**config.mk**
```make
export PLATFORM = ihp-sg13g2
export DESIGN_NAME = argmax_classifier
export DESIGN_NICKNAME = d
export VERILOG_FILES = /design/src/rtl/argmax_classifier.sv
export SDC_FILE = /design/constraint.sdc
export NUM_CORES = 1
export LEC_CHECK = 0
export BUFFER_PORTS_ARGS = -buffer_cell sg13g2_buf_4
export CAP_MARGIN = 15
export CORE_MARGIN = 20
export CORE_UTILIZATION = 57
export DETAILED_ROUTE_END_ITERATION = 8
export GPL_TIMING_DRIVEN = 0
export PLACE_DENSITY = 0.83
export SYNTH_ARGS = -nofsm -noshare
export SYNTH_HDL_FRONTEND = slang
export SYNTH_SLANG_ARGS = --single-unit
```
**constraint.sdc**
```tcl
create_clock -name clock -period 9.05 [get_ports clock]
set_clock_uncertainty 0.1 [all_clocks]
set_input_delay 0.905 -clock clock [delete_from_list [all_inputs] [get_ports clock]]
set_output_delay 0.905 -clock clock [all_outputs]
set_load 0.02 [all_outputs]
```
**src/rtl/argmax_classifier.sv**
```systemverilog
// argmax_classifier
// -----------------------------------------------------------------------------
// Output stage for the last neuron layer. Each neuron k delivers its score
// with a one-cycle score_ready[k] pulse. Once every class has delivered a
// score, the captured values are scanned one compare per clock. The winning
// index and score are then presented together with a one-cycle result_valid.
//
// Ports:
//   clock        in   rising-edge clock
//   reset        in   asynchronous, active-high reset
//   score_ready  in   [NUM_CLASSES]   per-class capture strobes
//   scores       in   [NUM_CLASSES] x signed DATA_WIDTH, valid with its strobe
//   class_index  out  index of the maximum from the last completed scan
//   max_score    out  value of that maximum
//   result_valid out  one-cycle pulse when class_index/max_score update
//   busy         out  high while scanning and during the result cycle
//   overrun      out  sticky: a strobe arrived while not collecting
// -----------------------------------------------------------------------------
module argmax_classifier #(
    parameter int DATA_WIDTH  = 32,
    parameter int NUM_CLASSES = 10
) (
    input  logic                                clock,
    input  logic                                reset,
    input  logic [NUM_CLASSES-1:0]              score_ready,
    input  logic signed [DATA_WIDTH-1:0]        scores [NUM_CLASSES],
    output logic [$clog2(NUM_CLASSES)-1:0]      class_index,
    output logic signed [DATA_WIDTH-1:0]        max_score,
    output logic                                result_valid,
    output logic                                busy,
    output logic                                overrun
);

    // $clog2(NUM_CLASSES) bits already reach NUM_CLASSES-1, so the scan
    // counter shares the index width without wrapping.
    localparam int IDX_W = $clog2(NUM_CLASSES);

    typedef enum logic [1:0] {
        ST_COLLECT,
        ST_SCAN,
        ST_DONE
    } state_t;

    state_t                       state_reg, state_next;
    logic [NUM_CLASSES-1:0]       flag_reg;
    logic signed [DATA_WIDTH-1:0] score_reg [NUM_CLASSES];
    logic [IDX_W-1:0]             cnt_reg;
    logic signed [DATA_WIDTH-1:0] best_score_reg;
    logic [IDX_W-1:0]             best_idx_reg;

    logic                         collecting;
    logic [NUM_CLASSES-1:0]       capture;
    logic                         all_captured;
    logic                         take;
    logic                         last;
    logic signed [DATA_WIDTH-1:0] cand_score;
    logic [IDX_W-1:0]             cand_idx;

    logic [IDX_W-1:0]             class_index_next;
    logic signed [DATA_WIDTH-1:0] max_score_next;
    logic                         result_valid_next;
    logic                         busy_next;
    logic                         overrun_next;

    assign collecting   = (state_reg == ST_COLLECT);
    assign capture      = collecting ? score_ready : '0;
    // Counts this edge's strobes too, so the scan starts on the capture edge.
    assign all_captured = &(flag_reg | score_ready);

    // Strictly-greater signed compare: ties keep the lower index.
    assign take       = (score_reg[cnt_reg] > best_score_reg);
    assign cand_score = take ? score_reg[cnt_reg] : best_score_reg;
    assign cand_idx   = take ? cnt_reg : best_idx_reg;
    assign last       = (cnt_reg == IDX_W'(NUM_CLASSES - 1));

    // ---------------------------------------------------------------- state
    always_ff @(posedge clock or posedge reset) begin
        if (reset) begin
            state_reg <= ST_COLLECT;
        end else begin
            state_reg <= state_next;
        end
    end

    always_comb begin
        state_next = state_reg;
        case (state_reg)
            ST_COLLECT: if (all_captured) state_next = ST_SCAN;
            ST_SCAN:    if (last)         state_next = ST_DONE;
            ST_DONE:                      state_next = ST_COLLECT;
            default:                      state_next = ST_COLLECT;
        endcase
    end

    // -------------------------------------------------------------- outputs
    always_comb begin
        result_valid_next = (state_reg == ST_SCAN) && last;
        class_index_next  = result_valid_next ? cand_idx   : class_index;
        max_score_next    = result_valid_next ? cand_score : max_score;
        busy_next         = (state_next != ST_COLLECT);
        overrun_next      = overrun | (!collecting && (|score_ready));
    end

    always_ff @(posedge clock or posedge reset) begin
        if (reset) begin
            class_index  <= '0;
            max_score    <= '0;
            result_valid <= 1'b0;
            busy         <= 1'b0;
            overrun      <= 1'b0;
        end else begin
            class_index  <= class_index_next;
            max_score    <= max_score_next;
            result_valid <= result_valid_next;
            busy         <= busy_next;
            overrun      <= overrun_next;
        end
    end

    // ------------------------------------------------------- score capture
    generate
        for (genvar gi = 0; gi < NUM_CLASSES; gi++) begin : g_score
            always_ff @(posedge clock or posedge reset) begin
                if (reset) begin
                    score_reg[gi] <= '0;
                end else if (capture[gi]) begin
                    score_reg[gi] <= scores[gi];
                end
            end
        end
    endgenerate

    always_ff @(posedge clock or posedge reset) begin
        if (reset) begin
            flag_reg <= '0;
        end else if (state_reg == ST_DONE) begin
            flag_reg <= '0;
        end else begin
            flag_reg <= flag_reg | capture;
        end
    end

    // ------------------------------------------------------------ scan path
    always_ff @(posedge clock or posedge reset) begin
        if (reset) begin
            cnt_reg        <= '0;
            best_score_reg <= '0;
            best_idx_reg   <= '0;
        end else begin
            case (state_reg)
                ST_COLLECT: begin
                    if (all_captured) begin
                        // Score 0 may arrive on this very edge.
                        best_score_reg <= score_ready[0] ? scores[0] : score_reg[0];
                        best_idx_reg   <= '0;
                        cnt_reg        <= IDX_W'(1);
                    end
                end
                ST_SCAN: begin
                    best_score_reg <= cand_score;
                    best_idx_reg   <= cand_idx;
                    cnt_reg        <= cnt_reg + IDX_W'(1);
                end
                default: ;
            endcase
        end
    end

endmodule
```
# Word level (Yosys, flattened, before mapping)
# Cells that the tools add are included.
[word_totals] reg_bits=411 latchBits=0 ram_bits=0 mem_bits_ro=0 inputBits=332 out_inout_bits=39 n_memories=0
[op_classes] add_sub_neg=1 mul=0 div_mod_pow=0 order_cmp=2 eq_ne=4 shift=0 muxes=17 bitwise=4 reduce_logical=9
[op_table] operator="$mux 32" n=5
[op_table] operator="$bmux 32 s4" n=1
[op_table] operator="$pmux 32 s2" n=1
[op_table] operator="$gt 32x32->1" n=1
[op_table] operator="$mux 10" n=2
[op_table] operator="$or 10x10->10" n=2
[op_table] operator="$pmux 4 s2" n=2
[op_table] operator="$mux 4" n=3
[op_table] operator="$reduce_and 10->1" n=1
[op_table] operator="$reduce_or 10->1" n=1
[op_table] operator="$ge 5x5->1 const B" n=1
[op_table] operator="$not 4->5" n=1
[op_table] operator="$add 4x1->4 const B" n=1
[op_table] operator="$eq 4x4->1 const B" n=1
[op_table] operator="$mux 2" n=2
[op_table] operator="$pmux 2 s2" n=1
[op_table] operator="$reduce_bool 2->1" n=2
[op_table] operator="$eq 2x1->1 const B" n=1
[op_table] operator="$eq 2x2->1 const B" n=1
[op_table] operator="$logic_and 1x1->1" n=2
[op_table] operator="$logic_not 2->1" n=1
[op_table] operator="$ne 2x1->1 const B" n=1
[op_table] operator="$reduce_and 2->1" n=1
[op_table] operator="$logic_not 1->1" n=1
[op_table] operator="$or 1x1->1" n=1

# Longest topological paths before layout
# Gate-level depths: netlist of the first run.
[logic_depth] depth_word=7 ltp_mapped=19 mapped_depth_nobuf=11

# Least setup slack after synthesis of the first run
# OpenSTA, ideal clock, no wires.
[synth_path] path_type="reg2reg" start="reg cnt_reg[0]" end="reg best_score_reg[14]" setup_time_ps=140 arrival_time_ps=2046 t_required_ps=8810 path_slack_ps=6763 path_stages_with_launch=18 n_path_buf=7 period_less_slack_ps=2287 cell_sequence="dfrbpq_1 > buf_16 > buf_16 > buf_16 > mux2_1 > mux4_1 > a22oi_1 > buf_1 > xor2_1 > nand4_1 > nor4_2 > nor2b_2 > a221oi_1 > buf_4 > and3_2 > buf_8 > buf_16 > a221oi_1"
[synth_between] elab_chain_len=7
[synth_rtl] element="from (decl)" line="47" rtl="logic [IDX_W-1:0] cnt_reg;"
[synth_rtl] element="from (signal assigned)" line="162" rtl="cnt_reg <= cnt_reg + IDX_W'(1);"
[synth_rtl] element="$not 4->5 (not written as such) *" line="71, 72"
[synth_rtl] element="$bmux 32 s4 *" line="71, 72"
[synth_rtl] element="$mux 32 (not written as such) * (2 in a row)" line="71, 72"
[synth_rtl] element="$gt 32x32->1" line="71" rtl="assign take = (score_reg[cnt_reg] > best_score_reg);"
[synth_rtl] element="$mux 32 *" line="72" rtl="assign cand_score = take ? score_reg[cnt_reg] : best_score_reg;"
[synth_rtl] element="$pmux 32 s2 *" line="150" rtl="case (state_reg)"
[synth_rtl] element="to (signal assigned)" line="154" rtl="best_score_reg <= score_ready[0] ? scores[0] : score_reg[0];"
[synth_rtl] element="to (signal assigned)" line="160" rtl="best_score_reg <= cand_score;"
[synth_rtl] element="to (decl)" line="48" rtl="logic signed [DATA_WIDTH-1:0] best_score_reg;"
# Mark *: on every way between the ends. The rest lies on a longest branch, timed or not. The select of a mux whose other input is x is not followed.
# A chain may end at the register's enable or synchronous reset.

# Worst setup path after layout of the first run
[layout_path] start="reg cnt_reg[1]" end="reg best_idx_reg[2]"
[layout_between] elab_chain_len=7
[layout_rtl] element="$not 4->5 (not written as such)" line="71"
[layout_rtl] element="$bmux 32 s4" line="71"
[layout_rtl] element="$mux 32 (not written as such) (2 in a row)" line="71"
[layout_rtl] element="$gt 32x32->1" line="71"
[layout_rtl] element="$mux 4" line="73" rtl="assign cand_idx = take ? cnt_reg : best_idx_reg;"
[layout_rtl] element="$pmux 4 s2" line="150"
[layout_rtl] element="to (signal assigned)" line="161" rtl="best_idx_reg <= cand_idx;"
[layout_rtl] element="to (decl)" line="49" rtl="logic [IDX_W-1:0] best_idx_reg;"
# Every way passes these cells. The select of a mux whose other input is x is not followed.

==> qor.yml, run 1 <==
run_status:
  outcome: "completed"
clock_network:
  cts_buffers: 61
  htree_num_levels: 3
  insertion_delay_ps: 350
  clkSinkCount: 410
  ctsRootBufferMaster: "buf_8"
  hold_buffers: 0
  cts-resized-gates: 0
  clk_pin_slew_worst_paths_ps: 30
  cts_tree: "built"
  postCtsSetupRepairBufs: 0
  clock_path_buffers: 3
critical_path:
  required_ps: 9160
  start_kind: "flip-flop"
  crit_family: "buffers and inverters"
  cp-startpoint: "cnt_reg[1]"
  crit_type: "reg2reg"
  endpoint_kind: "flip-flop"
  rrSetupSlack_ps: 4080
  crit_path_max_incr_delay_ps: 410
  critPathArrivalTime_ps: 5070
  r2r-start: "cnt_reg[1]"
  reg2reg_to: "best_idx_reg[2]"
  r2r_cells: 23
  crit_chain: "buf_8, buf_1, buf_8, buf_1, buf_8, buf_1, buf_8, buf_1, nor2_1, nor3_1, a21oi_2, xnor2_1, or4_1, nor4_2, nor2b_2, a221oi_1, buf_4, buf_16, buf_1, buf_8, buf_1, a21o_1, nand3_1"
  crit_buf_inv: 13
  cp_max_fo: 8
  crit_top_cell: "buf_1"
  worst_path_max_delay_cell: "buf_1"
logic_synthesis:
  syn-cell-area_um2: 38800
  yosysTopAreaCell: "dfrbpq_1"
  synth_top_cells_by_area: "dfrbpq_1, mux2_1, mux4_1"
  syn-num-nets: 2181
  synth_seq_area_share_pct: 51.8
  synth.distinct_cells: 40
  ys_ff_latch: 410
  netlist.area_leader.share_pct: 51.8
  synth_warnings: 1
  syn_inst: 1849
  avgSynthCellArea_um2: 21.0
grt:
  grt_max_degree: 9
  grt-ovfl-total: 0
  grt_pass1_vias: 17715
  antenna_found_initial: 0
  grt_use_total_pct: 15.6
  grt_first_pass_wirelength_um: 154000
route:
  wirelength_metal2_um: 53900
  ant_nets: 0
  num_vias: 17564
  drcViolationCount: 0
  dr_wl_metal3_um: 48400
  first_pass_iters: 5
  wl_per_cell_um: 44.5
  routed_via_density: 7.11
  drtIter0Drc: 1466
  wl_um: 110000
  dr_wl_metal4_um: 7500
die:
  rows: 68
  die_h_um: 301
  io_pins: 371
  die_x_um: 301
  die-area_um2: 90500
  core_um2: 66900
  tap_cells: 0
  start_util_pct: 58.0
power:
  p_per_area_nw_per_um2: 202
  p_total_uw: 9740
  pwr-share-clk_pct: 15.6
  vdd_ir_drop_max_v: 0.0134
  p_int_uw: 6730
  switchingPower_uw: 3000
  p_sw_share_pct: 30.8
  leakagePower_uw: 1.62
  comb_power_share_pct: 42.7
  seq_power_share_pct: 41.7
final_layout:
  antenna_cells: 0
  mostFrequentLayoutCell: "mux2_1"
  drive_above_1_share_pct: 21.7
  fin_area_um2: 48300
  nets: 2800
  largest_register_ff_count: 320
  final_core_util_pct: 72.2
  final_cell_mix: "mux2_1, dfrbpq_1, buf_4"
  area_growth_pct: 24.5
  fin_cells: 2471
timing:
  hold_violations: 0
  final.min_clock_period_ps: 4970
  tightest_slew_ps: 555
  slew_viol_final: 0
  max_freq_ghz: 0.201
  slew_headroom_pct: 77.9
  drv_fanout: 0
  setup_slack_ps: 4080
  rsz0062_at_grt: "no"
  setup_viol: 0
  fin_crit_sh_pct: 54.9
worst_hold_path:
  holdPathEnd: "class_index[3]"
  whs_path_depth: 2
  hp-class: "reg2reg"
  hp-start: "class_index[3]"
job:
  max_cap_violations: 0
placement:
  placed_cell_area_um2: 45500
  portBuffers: 369
  dp_slack_ps: 4250
  place_congestion: 0.587
  dp_hpwl_um: 90400
  dp.cells: 2405
==> routing by layer <==
| metal | vias up | track usage, % | part of all wire [%] |
|---|---|---|---|
| Metal1 | 8182 | - | - |
| Metal4 | 19 | 1.12 | 6.8 |
| Metal3 | 884 | 24.4 | 44 |
| Metal2 | 8479 | 38.2 | 49 |
| Metal5 | - | 0 | 0.13 |
==> power by group through the flow <==
stage,clock network (µW),registers [µW],logic (µW)
2_1_floorplan,0,4050,2760
3_3_place_gp,0,4120,3720
3_5_place_dp,0,4070,4060
4_1_cts,1500,4050,4090
5_1_grt,1570,4120,4400
6_report,1520,4060,4160
==> how the worst max path moves through the flow <==
stage | end | cells past startpoint
2_1_floorplan | best_idx_reg[0] | 1
3_5_place_dp | best_idx_reg[2] | 23
6_report | best_idx_reg[2] | 23
4_1_cts | best_idx_reg[2] | 23
3_3_place_gp | score_reg[19] | 2
5_1_grt | max_score[19] | 23
==> cell families after synthesis <==
| group | count (synthesis) | share of synthesized area [%] |
|---|---|---|
| XOR/XNOR | 17 | 0.637 |
| buffers and inverters | 214 | 6.53 |
| AO/OA/AOI/OAI | 271 | 7.56 |
| multiplexers | 451 | 22.7 |
| AND/OR/NAND/NOR | 486 | 10.7 |
| flip-flops | 410 | 51.8 |
==> cells in the mapped netlist <==
cell	n
a21o_1	49
a21oi_1	44
a21oi_2	8
a221oi_1	35
a22oi_1	34
and2_1	9
and3_1	1
and3_2	1
and4_1	1
buf_1	111
buf_16	10
buf_2	14
buf_4	20
buf_8	29
dfrbpq_1	410
inv_1	28
inv_2	1
inv_4	1
mux2_1	420
mux4_1	31
nand2_1	136
nand2_2	6
nand2b_1	43
nand3_1	76
nand3b_1	5
nand4_1	18
nor2_1	111
nor2_2	5
nor2b_1	11
nor2b_2	2
nor3_1	21
nor3_2	3
nor4_1	8
nor4_2	2
o21ai_1	101
or2_1	16
or3_1	8
or4_1	3
xnor2_1	10
xor2_1	7
==> per-stage QoR <==
stage	TNS, ps	hold WS (ps)
floorplan	0	168
global placement	-509160	178
detailed placement	0	184
CTS	0	193
global route	0	202
finish	0	198
==> area by class of cell <==
type / count / area, µm²
multi-input cells: 1225 / 16100
inverters: 30 / 171
repair buffers: 556 / 6710
fillers: 2706 / 18600
clock buffers: 66 / 2800
plain buffers: 184 / 2360
flip-flops and latches: 410 / 20100
==> tightest hold or removal path, cell delays in order, from the launching register on <==
cell	delay (ps)
dfrbpq_1	170
inv_1	30
a22oi_1	50
Power figures use the tool's default switching activity.
==> inputs of run 2 (changes only) <==
ABC_AREA = 1   (was default)
clock period = 4.9 ns   (was 9.05 ns; I/O delays follow)
==> run 2 against run 1 <==
  * Combinational power increased by 65%
  * Count of clock-buffer cells in the layout stayed put
  * Largest cell class unchanged
  * Register-to-register slack got worse by 3800 ps
==> qor.yml, run 2 <==
clock_network:
  cts_tree: "built"
  htree_num_levels: 3  # unchanged
  insertion_delay_ps: 350  # about the same
  clk_pin_slew_worst_paths_ps: 30  # about the same
  clock_path_buffers: 3  # unchanged
  clkSinkCount: 410  # unchanged
  ctsRootBufferMaster: "buf_8"
  cts_buffers: 61  # unchanged
  cts-resized-gates: 0  # unchanged
  hold_buffers: 0  # unchanged
  postCtsSetupRepairBufs: 0  # unchanged
final_layout:
  antenna_cells: 0  # unchanged
  fin_area_um2: 47800  # -0.86%
  area_growth_pct: 25.2
  nets: 3077  # +9.9%
  regArea_um2: 20100  # unchanged
  drive_above_1_share_pct: 23.3  # +1.5 points
  final_cell_mix: "dfrbpq_1, buf_4, buf_1"
  num-fill-cells: 2720  # +0.52%
  mostFrequentLayoutCell: "dfrbpq_1"
  largest_register_ff_count: 320  # unchanged
  multi_input_area_um2: 14800  # -8.4%
critical_path:
  endpoint_kind: "flip-flop"
  crit_path_max_incr_delay_ps: 290  # -120 ps
  crit_top_cell: "buf_16"
  required_ps: 5020  # -4140 ps
  worst_path_max_delay_cell: "buf_1"
  start_kind: "flip-flop"
  cp_max_fo: 8  # unchanged
  critPathArrivalTime_ps: 4730  # -340 ps
  crit_type: "reg2reg"
logic_synthesis:
  avgSynthCellArea_um2: 18.1  # -14%
  syn_inst: 2110  # +14%
  synth-main-ff-cell: "dfrbpq_1"
  ys_ff_latch: 410  # unchanged
  yosysTopAreaCell: "dfrbpq_1"
  synth_seq_area_share_pct: 52.6  # +0.73 points
  synth_warnings: 1  # unchanged
  syn-num-nets: 2442  # +12%
  synthMostInstantiatedCell: "dfrbpq_1"
  synth.distinct_cells: 33  # -18%
  syn-cell-area_um2: 38200  # -1.4%
  synth_top_cells_by_area: "dfrbpq_1, mux2_1, a21oi_1"
  synthTopCellsByCount: "dfrbpq_1, mux2_1, a21oi_1"
  netlist.area_leader.share_pct: 52.6  # +0.73 points
grt:
  grt_use_total_pct: 16.6  # +1.0 points
  antenna_found_initial: 0  # unchanged
  grt-ovfl-total: 0  # unchanged
  grt_pass1_vias: 18975  # +7.1%
  grt_first_pass_wirelength_um: 162000  # +5.4%
  grt_max_degree: 9  # unchanged
timing:
  fin_crit_sh_pct: 94.2  # +39 points
  tightest_slew_ps: 451  # -103 ps
  final.min_clock_period_ps: 4620  # -352 ps
  finalSetupTns_ps: 0  # unchanged
  max_freq_ghz: 0.217  # +7.6%
  rsz0062_at_grt: "no"
  setup_viol: 0  # unchanged
  hold_violations: 0  # unchanged
  slew_viol_final: 0  # unchanged
  drv_fanout: 0  # unchanged
  slew_headroom_pct: 82.0  # +4.1 points
die:
  die_h_um: 299  # -0.61%
  die_x_um: 299  # -0.61%
  die-area_um2: 89400  # -1.2%
  core_um2: 65500  # -2.0%
  start_util_pct: 58.3  # +0.37 points
  io_pins: 371  # unchanged
  tap_cells: 0  # unchanged
  rows: 67  # -1.5%
route:
  dr_wl_metal3_um: 51000  # +5.6%
  wl_um: 115000  # +4.9%
  drtIter0Drc: 1637  # +12%
  wirelength_metal2_um: 52000  # -3.5%
  num_vias: 18998  # +8.2%
  ant_nets: 0  # unchanged
  routed_via_density: 6.91  # -2.7%
  first_pass_iters: 5  # unchanged
  dr_wl_metal4_um: 11900  # +59%
  wl_per_cell_um: 42.0  # -5.7%
  drcViolationCount: 0  # unchanged
power:
  pwr-share-clk_pct: 16.4  # +0.8 points
  vdd_ir_drop_max_v: 0.00878  # -35%
  comb_power_share_pct: 39.9  # -2.8 points
  p_int_uw: 11600  # +73%
  leakagePower_uw: 1.55  # -4.4%
  seq_power_share_pct: 43.6  # +1.9 points
  p_sw_share_pct: 32.2  # +1.4 points
  p_per_area_nw_per_um2: 359  # +78%
  switchingPower_uw: 5520  # +84%
placement:
  portBuffers: 369  # unchanged
  placed_cell_area_um2: 45000  # -0.93%
  place_congestion: 0.593  # +1.2%
  dp_hpwl_um: 94600  # +4.6%
run_status:
  outcome: "completed"
job:
  max_cap_violations: 0  # unchanged
worst_hold_path:
  hp-class: "reg2reg"
[run 2: changes by cell type after synthesis, sizes merged, moves of 41 or more]
cell and delta:
nand3 +130, inv +148, buf -41, nand2 +151, mux2 -154, a21o -48
a21oi +184
[run 2: cell type report]
| class | instances | area share, % |
|---|---|---|
| Inverter | 178 | 2.10 |
| Buffer | 143 | 4.88 |
| Multi-Input combinational cell | 1379 | 30.9 |
| Sequential cell | 410 | 42.0 |
| Timing Repair Buffer | 572 | 14.3 |
| Clock buffer | 66 | 5.85 |
[run 2: per-layer routing]
metal	track usage (%)	share of wire, %	vias to the layer above
Metal5	0.0537	0.30	-
Metal4	2.77	10	35
Metal3	26.1	44	1218
Metal1	-	-	8729
Metal2	39.0	45	9016
[run 2: cells by family (layout without fill, tap and decap cells)]
kind of cell | after synthesis | in the layout | share of synthesized area (%)
XOR/XNOR | 1 | 1 | 0.0380
buffers and inverters | 321 | 959 | 8.75
multiplexers | 266 | 266 | 12.6
flip-flops | 410 | 410 | 52.6
AO/OA/AOI/OAI | 380 | 380 | 9.44
AND/OR/NAND/NOR | 732 | 732 | 16.6
[run 2: power by group through the flow]
stage / clock network (µW) / registers, µW / logic [µW]
floorplan: 0 / 7360 / 4440
global placement: 0 / 7530 / 6120
detailed placement: 0 / 7490 / 6630
CTS: 2790 / 7470 / 6690
global route: 2900 / 7580 / 7310
finish: 2820 / 7490 / 6850
[run 2: final timing paths]
path | startpoint | end | slack (ps) | depth (start not counted)
max in group asynchronous | reset | score_reg[273] | 3000 | 7
worst max-delay path | cnt_reg[0] | max_score[26] | 280 | 30
min in group asynchronous | reset | score_reg[72] | 830 | 5
worst max register to register | cnt_reg[0] | max_score[26] | 280 | 30
worst min register to register | score_reg[142] | score_reg[142] | 190 | 2
worst min-delay path | score_reg[142] | score_reg[142] | 190 | 2
[run 2: metrics by stage]
step | std cells | util [%] | power, µW | worst slack [ps] | hold WS (ps)
after floorplan | 2110 | - | 11800 | 629 | 167
after global placement | 2479 | 66.5 | 13600 | -901 | 178
after detailed placement | 2682 | 68.8 | 14100 | 16.8 | 183
after CTS | 2748 | 73.0 | 16900 | 7.09 | 191
after global routing | 2748 | 73.0 | 17800 | 94.1 | 185
final | 2748 | 73.0 | 17200 | 285 | 194
[run 2: worst max-delay path: cells and delay by family (launching register included)]
family,cells,cell delay [ps]
buffers and inverters,16,2670
AND/OR/NAND/NOR,12,1280
flip-flops,1,210
XOR/XNOR,1,120
AO/OA/AOI/OAI,1,110
